File: src/rtl/hs_mul_driver.sv
// hs_mul_driver: stimulus and capture engine for the high-speed multiplier
// test macro. It accepts an operand pair, shifts both operands MSB-first into
// the macro on a generated shift clock, pulses the latch gate, then reads the
// 26-bit product back over the two byte buses in two select phases and offers
// it on an output valid/ready handshake. Every output comes straight from a
// flop.
//
// Optional feature: define HS_MUL_CHECK_EN to add the out_mismatch port and
// an on-chip reference multiplier that flags a wrong captured product.

module hs_mul_driver #(
    parameter int SCLK_DIV = 2,
    parameter int SETTLE   = 4
) (
    input  logic        clk,
    input  logic        rst,
    input  logic        in_valid,
    output logic        in_ready,
    input  logic [15:0] in_a,
    input  logic [15:0] in_b,
    output logic        sclk,
    output logic        sdata_a,
    output logic        sdata_b,
    output logic        latch,
    output logic [1:0]  sel,
    input  logic [7:0]  rd_lo,
    input  logic [7:0]  rd_hi,
    output logic        out_valid,
    input  logic        out_ready,
    output logic [25:0] out_product
`ifdef HS_MUL_CHECK_EN
    ,
    output logic        out_mismatch
`endif
);

    // One shared down-the-phase counter covers the sclk half-period, the
    // latch pulse and both settle windows, so it is sized for the largest.
    localparam int CNT_MAX = (SCLK_DIV > SETTLE) ? SCLK_DIV : SETTLE;
    localparam int CW      = $clog2(CNT_MAX + 1);

    localparam logic [CW-1:0] DIV_LAST    = CW'(SCLK_DIV - 1);
    localparam logic [CW-1:0] SETTLE_LAST = CW'(SETTLE - 1);

    typedef enum logic [2:0] {
        S_IDLE,
        S_SHIFT,
        S_LATCH,
        S_SET_LO,
        S_SET_HI,
        S_DONE
    } state_t;

    state_t         state, state_n;
    logic [CW-1:0]  cnt, cnt_n;
    logic [3:0]     bit_cnt, bit_cnt_n;
    logic [15:0]    sh_a, sh_a_n;
    logic [15:0]    sh_b, sh_b_n;
    logic           sclk_n;
    logic           latch_n;
    logic [1:0]     sel_n;
    logic           in_ready_n;
    logic           out_valid_n;
    logic [25:0]    product_n;

    // The serial lines are the MSB of each shift register; they only move
    // when the register is loaded (sclk low) or shifted on a falling edge.
    assign sdata_a = sh_a[15];
    assign sdata_b = sh_b[15];

`ifdef HS_MUL_CHECK_EN
    logic [12:0] op_a, op_b;
    logic [25:0] expected;
    logic        mismatch_n;

    assign expected = {13'd0, op_a} * {13'd0, op_b};

    // Operand copies for the reference product; the shift registers are
    // consumed during SHIFT so they cannot serve this purpose.
    always_ff @(posedge clk or posedge rst) begin
        if (rst) begin
            op_a         <= '0;
            op_b         <= '0;
            out_mismatch <= 1'b0;
        end else begin
            if (state == S_IDLE && in_valid && in_ready) begin
                op_a <= in_a[12:0];
                op_b <= in_b[12:0];
            end
            out_mismatch <= mismatch_n;
        end
    end
`endif

    // State register plus all registered outputs and counters.
    always_ff @(posedge clk or posedge rst) begin
        if (rst) begin
            state       <= S_IDLE;
            cnt         <= '0;
            bit_cnt     <= '0;
            sh_a        <= '0;
            sh_b        <= '0;
            sclk        <= 1'b0;
            latch       <= 1'b0;
            sel         <= 2'b00;
            in_ready    <= 1'b1;
            out_valid   <= 1'b0;
            out_product <= '0;
        end else begin
            state       <= state_n;
            cnt         <= cnt_n;
            bit_cnt     <= bit_cnt_n;
            sh_a        <= sh_a_n;
            sh_b        <= sh_b_n;
            sclk        <= sclk_n;
            latch       <= latch_n;
            sel         <= sel_n;
            in_ready    <= in_ready_n;
            out_valid   <= out_valid_n;
            out_product <= product_n;
        end
    end

    // Next-state logic; outputs are computed one cycle ahead so that the
    // registered copies carry the value that belongs to the state entered.
    always_comb begin
        state_n     = state;
        cnt_n       = cnt;
        bit_cnt_n   = bit_cnt;
        sh_a_n      = sh_a;
        sh_b_n      = sh_b;
        sclk_n      = sclk;
        latch_n     = 1'b0;
        sel_n       = 2'b00;
        out_valid_n = out_valid;
        product_n   = out_product;
`ifdef HS_MUL_CHECK_EN
        mismatch_n  = 1'b0;
`endif

        case (state)
            S_IDLE: begin
                if (in_valid && in_ready) begin
                    state_n   = S_SHIFT;
                    sh_a_n    = in_a;
                    sh_b_n    = in_b;
                    cnt_n     = '0;
                    bit_cnt_n = '0;
                    sclk_n    = 1'b0;
                end
            end

            S_SHIFT: begin
                if (cnt == DIV_LAST) begin
                    cnt_n = '0;
                    if (!sclk) begin
                        sclk_n = 1'b1;
                    end else begin
                        // Falling edge: present the next bit and count the
                        // one just clocked in by the preceding rising edge.
                        sclk_n    = 1'b0;
                        sh_a_n    = {sh_a[14:0], 1'b0};
                        sh_b_n    = {sh_b[14:0], 1'b0};
                        bit_cnt_n = bit_cnt + 4'd1;
                        if (bit_cnt == 4'd15) begin
                            state_n = S_LATCH;
                            latch_n = 1'b1;
                        end
                    end
                end else begin
                    cnt_n = cnt + CW'(1);
                end
            end

            S_LATCH: begin
                latch_n = 1'b1;
                if (cnt == DIV_LAST) begin
                    cnt_n   = '0;
                    latch_n = 1'b0;
                    state_n = S_SET_LO;
                end else begin
                    cnt_n = cnt + CW'(1);
                end
            end

            S_SET_LO: begin
                if (cnt == SETTLE_LAST) begin
                    cnt_n           = '0;
                    product_n[15:0] = {rd_hi, rd_lo};
                    state_n         = S_SET_HI;
                    sel_n           = 2'b10;
                end else begin
                    cnt_n = cnt + CW'(1);
                end
            end

            S_SET_HI: begin
                sel_n = 2'b10;
                if (cnt == SETTLE_LAST) begin
                    cnt_n            = '0;
                    product_n[25:16] = {rd_hi[1:0], rd_lo};
                    state_n          = S_DONE;
                    sel_n            = 2'b00;
                    out_valid_n      = 1'b1;
`ifdef HS_MUL_CHECK_EN
                    mismatch_n       = (product_n != expected);
`endif
                end else begin
                    cnt_n = cnt + CW'(1);
                end
            end

            S_DONE: begin
                if (out_valid && out_ready) begin
                    state_n     = S_IDLE;
                    out_valid_n = 1'b0;
                end
`ifdef HS_MUL_CHECK_EN
                else begin
                    mismatch_n = out_mismatch;
                end
`endif
            end

            default: begin
                state_n = S_IDLE;
            end
        endcase

        in_ready_n = (state_n == S_IDLE);
    end

endmodule

File: config.mk
export PLATFORM = ihp-sg13g2
export DESIGN_NAME = hs_mul_driver
export DESIGN_NICKNAME = d
export VERILOG_FILES = /design/src/rtl/hs_mul_driver.sv
export SDC_FILE = /design/constraint.sdc
export NUM_CORES = 1
export LEC_CHECK = 0
export BUFFER_PORTS_ARGS = -buffer_cell sg13g2_buf_2
export CAP_MARGIN = 5
export CORE_MARGIN = 20
export CORE_UTILIZATION = 58
export CTS_CLUSTER_DIAMETER = 200
export DETAILED_ROUTE_END_ITERATION = 12
export PLACE_DENSITY_LB_ADDON = 0.3
export SETUP_SLACK_MARGIN = 0.5
export SLEW_MARGIN = 10
export SYNTH_ARGS = -nofsm -noshare
export SYNTH_HDL_FRONTEND = slang
export SYNTH_SLANG_ARGS = --single-unit
File: constraint.sdc
create_clock -name clk -period 3.6 [get_ports clk]
set_input_delay 0 -clock clk [delete_from_list [all_inputs] [get_ports clk]]
set_output_delay 0 -clock clk [all_outputs]
set_load 0.05 [all_outputs]
== After elaboration in Yosys (flattened, before gate mapping) ==
Cells that the tools add are included.
Word-level totals
  register bits: 74
  bits of input ports: 52
  output and inout port bits: 34
  logic and storage cells: 82
Operators by class
  add/sub/neg operators: 2
  equal/unequal tests: 13
  multiplexer cells: 40
  reductions and logical operators: 15
Operator list (number)
  2-to-1 mux 16 bit: 6
  case mux 16 bit (2 select lines): 2
  2-to-1 mux 3 bit: 11
  case mux 3 bit (6 select lines): 1
  2-to-1 mux 4 bit: 3
  inequality test 2 bit, second input constant: 5
  equality test 3 x 2 -> 1 bit, second input constant: 3
  2-to-1 mux 1 bit: 9
  case mux 3 bit (3 select lines): 1
  case mux 4 bit (2 select lines): 1
  equality test 3 x 1 -> 1 bit, second input constant: 2
  equality test 3 bit, second input constant: 2
  zero test 3 bit: 2
  case mux 1 bit (2 select lines): 3
  AND reduction 2 bit: 3
  AND reduction 3 bit: 2
  adder 4 x 1 -> 4 bit, second input constant: 1
  equality test 4 bit, second input constant: 1
  2-to-1 mux 2 bit: 2
  case mux 2 bit (2 select lines): 1
  AND reduction 4 bit: 1
  nonzero test 2 bit: 2
  OR reduction 2 bit: 2
  adder 3 x 1 -> 3 bit, second input constant: 1
  other kinds (2): 3

== Logic depth before layout (Yosys ltp) ==
Gate-level depths: netlist (run 1).
  word-level depth: 6
  mapped depth: 8
  mapped depth without buffers: 4

== Worst setup path after synthesis (run 1) ==
OpenSTA, ideal clock, no wires.
  kind: flip-flop to flip-flop
  from: register state[0]
  to: register sh_a[15]
  arrival: 1.152 ns
  setup slack: 2.325 ns
  stages on the path, launching flop included: 8
  buffers on the path: 3
  clock period less this slack: 1.275 ns
  cells stage by stage: dfrbpq_1 > buf_8 > nor2b_2 > nand4_1 > a22oi_1 > buf_8 > buf_16 > mux2_1
On the way
  longest elaborated chain between the ends: 3
  elaborated cells between the ends (all ways): 8
Ends and longest elaborated chain
  start: declaration: RTL line 54  | state_t state, state_n;
  start signal: assignment: RTL line 110  | state <= state_n;
  equality test 3 x 1 -> 1 bit or zero test 3 bit (tied branches): RTL line 141  | case (state)
  inequality test 2 bit (no line) or nonzero test 2 bit (tied branches)
  AND reduction 4 bit (no line)
  end signal: assignment: RTL line 113  | sh_a <= sh_a_n;
  end: declaration: RTL line 57  | logic [15:0] sh_a, sh_a_n;
Parallel ways exist; a longest one is shown, timed or not.
A chain may end at the register's enable or synchronous reset.

== Final worst setup path (run 1) ==
  from: register state[0]
  to: register sh_b[14]
On the way
  longest elaborated chain between the ends: 3
  elaborated cells between the ends (all ways): 8
Ends and longest elaborated chain
  equality test 3 x 1 -> 1 bit or zero test 3 bit (tied branches): RTL line 141
  inequality test 2 bit (no line) or nonzero test 2 bit (tied branches)
  AND reduction 4 bit (no line)
  end signal: assignment: RTL line 114  | sh_b <= sh_b_n;
  end: declaration: RTL line 58  | logic [15:0] sh_b, sh_b_n;
Parallel ways exist; a longest one is shown, timed or not.

==> flow_summary.yaml, run 1 <==
status:
  status: "finished, violations left"
  violations: "fanout limit"
setup_path:
  cpMostUsedCell: "buf_1"
  critical-path-max-stage-delay_ps: 250
  path_cells: "buf_1, nand2b_1, nor2_1, buf_1, buf_1, buf_1, buf_1, buf_1, mux2_1, mux2_1"
  arrival_ps: 2440
  cp.required_ps: 3810
  endpoint_kind: "register"
  worstSetupPathType: "reg -> reg"
  reg2reg_depth: 10
  rr_startpoint: "state[0]"
  crit_slowest_cell: "buf_1"
  cp_top_family: "buffers and inverters"
  cp.depth: 10
  setup.worst_path.start: "state[0]"
  crit_path_max_fanout: 8
  path_buf_inv: 6
  start_kind: "register"
placement:
  numPortBuffers: 84
  routabilityCongestion: 0.557
  dp_hpwl_mm: 8.62
logic_synthesis:
  ys_ff_latch: 73
  synth_cells: 273
  yosysSeqAreaShare: 0.566
  syn_avg_cell_area_um2: 23.2
  yosysUniqueCellTypes: 30
  synth-warning-count: 1
  netlist_area_um2: 6320
  synth_fp_nets: 325
layout:
  drive_gt1_frac: 0.236
  synthToLayoutAreaGrowth_pct: 30.3
  most-common-layout-cells: "mux2_1, buf_2, dfrbpq_1, dlygate4sd3_1, buf_1"
  final_common_cell: "mux2_1"
  num_antenna_cells: 0
  fin_nets: 488
  final_util: 0.805
routing:
  wl_mm: 12.3
  num_vias: 2613
  wirelength_metal2_mm: 7.09
  drt-vias-per-instance: 5.93
  drtAntennaViolNets: 0
  drt_pass1_iterations: 4
  wl_metal4_um: 87
  wl_per_cell_um: 27.9
  drc: 0
  drtIter0Drc: 148
  wl_metal3_mm: 5.14
die:
  num_rows: 26
  taps: 0
  core_um2: 10200
  dieArea_um2: 20900
  io-pin-count: 86
  die_x_um: 144
  initial_core_util: 0.618
  fp.dieH_um: 144
power:
  p_per_area_nw_per_um2: 212
  power.switching_uw: 254
  pwr-share-clk: 0.319
  pwr-share-comb: 0.053
  switching_share: 0.145
  power_frac_seq: 0.628
  p_leak_nw: 198
  peakVddDrop_mv: 2.30
  intPower_mw: 1.49
sta:
  setup_viol: 0
  fmax_mhz: 450
  fin_crit_ps: 2220
  hold_viol: 0
  rsz0062_at_grt: "no"
  drv_fanout: 1
  slew_viol_final: 0
  worstMarginPinSlew_ps: 515
  fin_crit_sh: 0.618
  fin_tns_setup_ps: 0
  relSlewSlack: 0.795
  final.setup_skew_ps: 5.84
run:
  maxCapViolCount: 0
clock_network:
  numClockSinks: 73
  clkTransAtPathRegs_ps: 30
  cts_tree: "built"
  worstSkewPairLatency_ps: 340
  cts_buffer_depth: 2
  cts_setup_buffers: 0
  cts_buffers: 17
  cts_root_buffer: "buf_4"
  htreeDepth: 4
  ctsResizeCount: 0
grt:
  grt_start_max_net_pins: 17
  grt_usage: 0.0816
  overflow: 0
  grt_pass1_vias: 2774
  antenna_found_initial: 0
  grt_pass1_wl_mm: 19.0
worst_hold_path:
  hold_path.class: "in -> async"
==> worst paths after layout <==
check,endpoint,slack (ps)
setup reg to reg,sh_b[14],1380
min in group clk,out_product[10],220
max in group asynchronous,out_valid,2980
hold / removal,sh_b[3],80
hold reg to reg,sh_b[0],300
setup / recovery,sh_b[14],1380
==> cell usage after synthesis, drive strengths merged <==
cell type	n	area, um^2
buf	17	287
nand3	13	118
or2	1	9.07
nor2	9	68.9
a21o	2	25.4
nor2b	2	21.8
and4	1	14.5
tielo	1	7.26
or3	1	12.7
xnor2	1	14.5
dfrbpq	73	3580
nand2b	3	27.2
nor4	4	43.5
and3	2	25.4
inv	14	78.0
a21oi	4	36.3
a221oi	3	43.5
mux2	89	1610
nand2	8	58.1
nand4	4	43.5
nor3	4	36.3
a22oi	4	43.4
o21ai	13	118
==> metrics by stage <==
stage	cell area [um^2]	hold WS (ps)	worst slack, ps	cells	power (mW)
after detailed placement	6990	174	1370	367	1.16
final	8240	83.8	1380	441	1.74
after floorplan	6320	95.6	2120	273	1.14
after global routing	8240	92.4	1160	441	1.79
after global placement	6990	169	1490	367	1.16
after CTS	8240	78.0	1370	441	1.75
==> state kept, by name, indices dropped and copies added, names as in the netlist <==
signal,count
sel,1
sclk,1
out_valid,1
sh_b,16
in_ready,1
latch,1
cnt,3
state,3
bit_cnt,4
sh_a,16
out_product,26
==> timing repair <==
| action | 4_1_cts | 5_1_grt |
|---|---|---|
| setup endpoints to repair | 0 | 0 |
| hold buffers | 50 | 0 |
| endpoints found under the hold margin | 63 | 0 |
==> final cells by class <==
type	instances	area [um^2]
flip-flops and latches	73	3580
inverters	14	78.0
clock buffers	17	392
repair buffers	161	1770
multi-input cells	168	2380
fillers	370	2000
clock inverters	7	38.1
tie cells	1	7.26
==> power by group through the flow <==
| stage | Clock, mW | Sequential, mW | Combinational, mW |
|---|---|---|---|
| 2_1_floorplan | 0 | 1.11 | 0.0270 |
| 3_3_place_gp | 0 | 1.10 | 0.0564 |
| 3_5_place_dp | 0 | 1.11 | 0.0580 |
| 4_1_cts | 0.563 | 1.10 | 0.0914 |
| 5_1_grt | 0.595 | 1.10 | 0.0982 |
| 6_report | 0.556 | 1.10 | 0.0927 |
==> layer usage <==
layer	vias up	part of all wire	track usage
Metal1	1361	-	-
Metal2	1221	0.58	0.219
Metal3	31	0.42	0.119
Metal4	0	0.0071	0
Metal5	-	0	0
==> worst register-to-register path, stage by stage (launching register included) <==
cell,delay [ps]
dfrbpq_1,220
buf_1,150
nand2b_1,160
nor2_1,110
buf_1,210
buf_1,220
buf_1,240
buf_1,220
buf_1,250
mux2_1,220
mux2_1,120
==> logic make-up (layout without fill, tap and decap cells) <==
logic type / after synthesis / after routing / share of synthesized area
XOR/XNOR: 1 / 1 / 0.00230
AO/OA/AOI/OAI: 26 / 26 / 0.0422
flip-flops: 73 / 73 / 0.566
multiplexers: 89 / 89 / 0.255
buffers and inverters: 31 / 199 / 0.0577
other: 1 / 1 / 0.00115
AND/OR/NAND/NOR: 52 / 52 / 0.0758
(Power assumes the default switching activity.)
==> run 2: changes to the inputs <==
--- a/config.mk
+++ b/config.mk
@@ -8,7 +8,7 @@
 export BUFFER_PORTS_ARGS = -buffer_cell sg13g2_buf_2
 export CAP_MARGIN = 5
 export CORE_MARGIN = 20
-export CORE_UTILIZATION = 58
+export CORE_UTILIZATION = 54
 export CTS_CLUSTER_DIAMETER = 200
 export DETAILED_ROUTE_END_ITERATION = 12
 export PLACE_DENSITY_LB_ADDON = 0.3
==> constraint.sdc (replaced) <==
create_clock -name clk -period 2.09 [get_ports clk]
set_input_delay 0 -clock clk [delete_from_list [all_inputs] [get_ports clk]]
set_output_delay 0 -clock clk [all_outputs]
set_load 0.05 [all_outputs]
==> run 2 against run 1 <==
The flow still finishes with violations (fanout limit). Power up 72%. Final cell count up 2.3%. Critical path type unchanged. Via count up 0.69%. Sequential share of layout area down 0.70 points.
==> flow_summary.yaml, run 2 (synthesis gave the netlist of run 1 again) <==
setup_path:
  worstSetupPathType: "reg -> reg"
  path_cells: "nand2_1, nor2_1, and3_2, buf_2, mux2_1"
  cp_top_family: "simple AND/OR/NAND/NOR gates"
  critical-path-max-stage-delay_ps: 280
  endpoint_kind: "register"
  r2r-end: "out_product[2]"
  endpoint: "out_product[2]"
  setup.worst_path.start: "cnt[1]"
  crit_path_max_fanout: 8
  start_kind: "register"
  r2r_slack_ps: 630
  arrival_ps: 1670
  rr_startpoint: "cnt[1]"
  cp.depth: 5
  path_buf_inv: 1
  cp.required_ps: 2300
  crit_slowest_cell: "and3_2"
  reg2reg_depth: 5
sta:
  relSlewSlack: 0.878
  setup_viol: 0
  rsz0062_at_grt: "no"
  final.setup.worst_slack_ps: 631
  slew_viol_final: 0
  fin_tns_setup_ps: 0
  fin_crit_ps: 1460
  fmax_mhz: 685
  final.setup_skew_ps: 3.22
  fin_crit_sh: 0.698
  drv_fanout: 1
  hold_viol: 0
  worstMarginPinSlew_ps: 305
layout:
  regMostFlops: "out_product"
  final_common_cell: "mux2_1"
  num_antenna_cells: 0
  fill_cells: 409
  fin_nets: 498
  final_util: 0.760
  synthToLayoutAreaGrowth_pct: 32.5
  largest_reg_flops: 26
  drive_gt1_frac: 0.253
  most-common-layout-cells: "mux2_1, buf_2, dfrbpq_1, dlygate4sd3_1, buf_1"
  biggestRegsByFlops: "out_product x26, sh_a x16, sh_b x16"
grt:
  antenna_found_initial: 0
  grt_pass1_wl_mm: 18.9
  overflow: 0
  grt_usage: 0.0779
  grt_start_max_net_pins: 17
  grt_pass1_vias: 2805
routing:
  drc: 0
  num_vias: 2631
  wl_mm: 12.4
  drt_pass1_iterations: 4
  wl_metal4_um: 224
  wirelength_metal2_mm: 7.10
  drtIter0Drc: 148
  drt-vias-per-instance: 5.83
  wl_per_cell_um: 27.5
  wl_metal3_mm: 5.05
  drtAntennaViolNets: 0
status:
  status: "finished, violations left"
  violations: "fanout limit"
worst_hold_path:
  hold_path.class: "in -> reg"
power:
  peakVddDrop_mv: 2.68
  p_leak_nw: 246
  power.switching_uw: 439
  switching_share: 0.146
  power_frac_seq: 0.628
  pwr-share-comb: 0.053
  intPower_mw: 2.57
  pwr-share-clk: 0.320
  p_per_area_nw_per_um2: 359
  power_mw: 3.01
die:
  io-pin-count: 86
  core_um2: 11000
  die_x_um: 148
  fp.dieH_um: 148
  num_rows: 27
  taps: 0
  initial_core_util: 0.574
  dieArea_um2: 22000
placement:
  numPortBuffers: 84
  dp_hpwl_mm: 8.73
  dp_slack_ps: 505
  routabilityCongestion: 0.529
clock_network:
  cts_root_buffer: "buf_4"
  cts_buffers: 17
  cts_tree: "built"
  numClockSinks: 73
  htreeDepth: 4
  clkTransAtPathRegs_ps: 30
  worstSkewPairLatency_ps: 330
  cts_buffer_depth: 2
run:
  maxCapViolCount: 0
==> run 2: final cells by class <==
class,count,area (um^2),area share
Sequential cell,73,3580,0.427
Multi-Input combinational cell,168,2390,0.285
Timing Repair Buffer,171,1890,0.226
Clock buffer,17,392,0.0468
Inverter,14,78.0,0.00932
Clock inverter,7,38.1,0.00455
Tie cell,1,7.26,0.000867
==> run 2: how the worst min path moves through the flow <==
stage	startpoint	endpoint	slack (ps)	cells past startpoint
floorplan	in_a[0]	sh_a[0]	100	2
global placement	in_b[0]	sh_b[0]	170	3
detailed placement	in_a[0]	sh_a[0]	170	3
CTS	in_valid	cnt[0]	8	4
global route	in_valid	cnt[0]	30	4
finish	in_valid	cnt[0]	30	4
==> run 2: power by group through the flow <==
stage               clock, mW  sequential, mW  combinational (mW)
floorplan                   0            1.91              0.0465
global placement            0            1.90              0.0972
detailed placement          0            1.90              0.0996
CTS                     0.978            1.89               0.157
global route             1.02            1.89               0.170
finish                  0.961            1.89               0.159
==> run 2: per-stage QoR <==
step	area, um^2	hold slack [ps]	instances
floorplan	6320	95.6	273
global placement	7080	173	372
detailed placement	7080	166	372
CTS	8350	7.98	449
global route	8380	34.4	451
finish	8380	30.4	451
==> run 2: worst min-delay path, stage by stage <==
cell	delay, ps
buf_2	60
nand2b_1	110
nand3_1	90
a22oi_1	60
==> run 2: timing repair <==
action	in CTS	in global routing
hold buffers	50	0
resized for setup	0	3
endpoints found under the hold margin	62	0
setup buffers	3	2
setup endpoints to repair	11	42
pin swaps	1	1
==> run 2: routing by layer <==
metal,GRT usage,share of wire,vias to the layer above
Metal5,0,0,-
Metal4,0,0.018,0
Metal3,0.113,0.41,52
Metal2,0.211,0.57,1196
Metal1,-,-,1383
==> run 3: changes to the inputs <==
--- a/config.mk
+++ b/config.mk
@@ -5,6 +5,7 @@
 export SDC_FILE = /design/constraint.sdc
 export NUM_CORES = 1
 export LEC_CHECK = 0
+export ABC_AREA = 1
 export BUFFER_PORTS_ARGS = -buffer_cell sg13g2_buf_2
 export CAP_MARGIN = 5
 export CORE_MARGIN = 20
==> constraint.sdc (replaced) <==
create_clock -name clk -period 1.39 [get_ports clk]
set_input_delay 0 -clock clk [delete_from_list [all_inputs] [get_ports clk]]
set_output_delay 0 -clock clk [all_outputs]
set_load 0.05 [all_outputs]
==> run 3 against run 2 <==
The flow still finishes with violations (fanout limit). Sequential power is 37% higher. First-iteration DRC count grew to 3.3 times the previous value. Combinational power is 57% higher. Worst setup slack lost 560 ps. Clock-buffer cell count rose by 8. Clock skew grew 6.3 ps. Via count increased by 52%. Global-route usage increased by 1.2 points. Flip-flop and latch count did not move. Sequential share of layout area down 6.3 points. Power increased by 48%.
==> flow_summary.yaml, run 3 <==
routing:
  drtAntennaViolNets: 0
  wl_per_cell_um: 30.3
  num_vias: 4009
  drtIter0Drc: 495
  drc: 0
  drt_pass1_iterations: 4
  wl_mm: 19.6
  drt-vias-per-instance: 6.21
power:
  p_leak_nw: 199
  power_frac_seq: 0.582
  peakVddDrop_mv: 4.53
  pwr-share-clk: 0.362
  p_per_area_nw_per_um2: 452
  power.switching_uw: 783
  switching_share: 0.176
  pwr-share-comb: 0.056
  intPower_mw: 3.67
status:
  status: "finished, violations left"
  violations: "fanout limit"
grt:
  antenna_found_initial: 0
  grt_pass1_wl_mm: 22.3
  grt_usage: 0.0898
  grt_start_max_net_pins: 17
  grt_pass1_vias: 3440
  overflow: 0
logic_synthesis:
  synth_cells: 406
  ys_ff_latch: 73
  syn_avg_cell_area_um2: 15.6
  synth_commonest_cells: "nand2_1, o21ai_1, dfrbpq_1"
  synth_fp_nets: 458
  yosysUniqueCellTypes: 21
  yosysSeqAreaShare: 0.563
  synth_top_cell_by_area: "dfrbpq_1"
  synth-warning-count: 1
  synth_area_leaders: "dfrbpq_1, o21ai_1, nand2_1"
  synth_top_area_frac: 0.563
  yosys.cell_count.top_type: "nand2_1"
  netlist_area_um2: 6350
  synth_ff_type: "dfrbpq_1"
sta:
  rsz0062_at_grt: "yes"
  fin_crit_ps: 1320
  hold_viol: 0
  fin_tns_setup_ps: 0
  slew_viol_final: 0
  fin_crit_sh: 0.950
  hold_ws_ps: 108
  setup_viol: 0
  relSlewSlack: 0.886
  drv_fanout: 1
  final.setup_skew_ps: 9.48
  fmax_mhz: 757
  worstMarginPinSlew_ps: 286
layout:
  synthToLayoutAreaGrowth_pct: 55.2
  instances_no_fill: 646
  fill_cells: 280
  multi_input_area_um2: 2220
  num_antenna_cells: 0
  design_area_um2: 9860
  most-common-layout-cells: "buf_2, o21ai_1, nand2_1, inv_1, dfrbpq_1"
  largest_reg_flops: 26
  regArea_um2: 3590
  regMostFlops: "out_product"
  fin_nets: 685
  final_common_cell: "buf_2"
  biggestRegsByFlops: "out_product x26, sh_a x16, sh_b x16"
  drive_gt1_frac: 0.319
clock_network:
  worstSkewPairLatency_ps: 340
  htreeDepth: 4
  cts_tree: "built"
  numClockSinks: 73
  cts_buffer_depth: 2
  cts_buffers: 17
  cts_root_buffer: "buf_4"
  clkTransAtPathRegs_ps: 40
die:
  die_x_um: 148
  taps: 0
  io-pin-count: 86
  fp.dieH_um: 148
  dieArea_um2: 22000
  initial_core_util: 0.576
  num_rows: 27
  core_um2: 11000
setup_path:
  worstSetupPathType: "reg -> reg"
  cp.required_ps: 1600
  arrival_ps: 1530
  start_kind: "register"
  endpoint_kind: "register"
  setup.worst_path.start: "state[0]"
  crit_path_max_fanout: 7
  rr_startpoint: "state[0]"
  r2r_slack_ps: 70
placement:
  routabilityCongestion: 0.531
  place_area_um2: 7210
  dp.cells: 520
  dp_hpwl_mm: 9.29
  numPortBuffers: 84
worst_hold_path:
  hp-start: "in_valid"
  hold_path.class: "in -> reg"
run:
  maxCapViolCount: 0
run 3: cell count changes after synthesis, moves of 4 or more:
cell / change
buf_8: +6
nand2_1: +87
nand2_2: +4
nor4_1: -4
nand3_1: -7
a21oi_1: +14
o21ai_1: +67
mux2_1: -83
inv_1: +52
a22oi_1: -4
nor2_1: +14
run 3: final timing paths:
| kind | endpoint | cells past startpoint |
|---|---|---|
| min reg2reg | out_product[7] | 2 |
| max reg2reg | bit_cnt[2] | 14 |
| max | bit_cnt[2] | 14 |
| min in group asynchronous | out_product[15] | 3 |
| max in group asynchronous | sh_b[2] | 5 |
| min | sclk | 6 |
run 3: final cells by class:
type | count | area share
timing repair buffer | 229 | 0.324
sequential | 73 | 0.364
tie | 1 | 0.000736
multi-input combinational | 246 | 0.225
clock inverter | 7 | 0.00387
clock buffer | 25 | 0.0457
inverter | 65 | 0.0368
run 3: power by group through the flow:
stage / registers, mW / logic [mW] / clock network [mW]
6_report: 2.59 / 0.250 / 1.61
4_1_cts: 2.59 / 0.230 / 1.56
5_1_grt: 2.59 / 0.263 / 1.70
2_1_floorplan: 2.63 / 0.0532 / 0
3_3_place_gp: 2.62 / 0.139 / 0
3_5_place_dp: 2.62 / 0.142 / 0
run 3: worst max-delay path: stages, from the launching register on:
cell	delay, ps
dfrbpq_2	200
inv_2	40
nor2_2	80
nand2_2	90
buf_1	100
nor2_2	60
nor2_2	50
nor2b_2	90
buf_8	100
buf_16	90
buf_16	70
buf_16	60
inv_1	30
nand2_1	50
nand2_1	90
run 3: what timing repair did:
item,in CTS,in global routing
gates resized for setup,79,58
hold buffers,50,0
setup endpoints to repair,69,89
pin swaps,11,15
setup buffers,26,18
hold endpoints to repair,62,0
gates cloned,0,0
run 3: through the flow:
step / utilization / setup WS (ps) / total power [mW]
finish: 0.894 / 68.9 / 4.46
CTS: 0.834 / 224 / 4.38
floorplan: - / 414 / 2.68
detailed placement: 0.654 / -126 / 2.76
global placement: 0.653 / 182 / 2.76
global route: 0.894 / 7.76 / 4.55
run 3: routing by layer:
| layer | routed length, um | track usage | vias to the layer above |
|---|---|---|---|
| Metal5 | 9 | 0 | - |
| Metal4 | 2280 | 0.00275 | 4 |
| Metal3 | 6740 | 0.117 | 302 |
| Metal2 | 10500 | 0.257 | 1899 |
| Metal1 | - | - | 1804 |
run 3: logic make-up (layout without fill, tap and decap cells):
logic type / Yosys count / in the layout / share of synthesized area
AND/OR/NAND/NOR: 141 / 141 / 0.172
AO/OA/AOI/OAI: 99 / 99 / 0.142
buffers and inverters: 86 / 326 / 0.105
flip-flops: 73 / 73 / 0.563
multiplexers: 6 / 6 / 0.0171
other: 1 / 1 / 0.00114
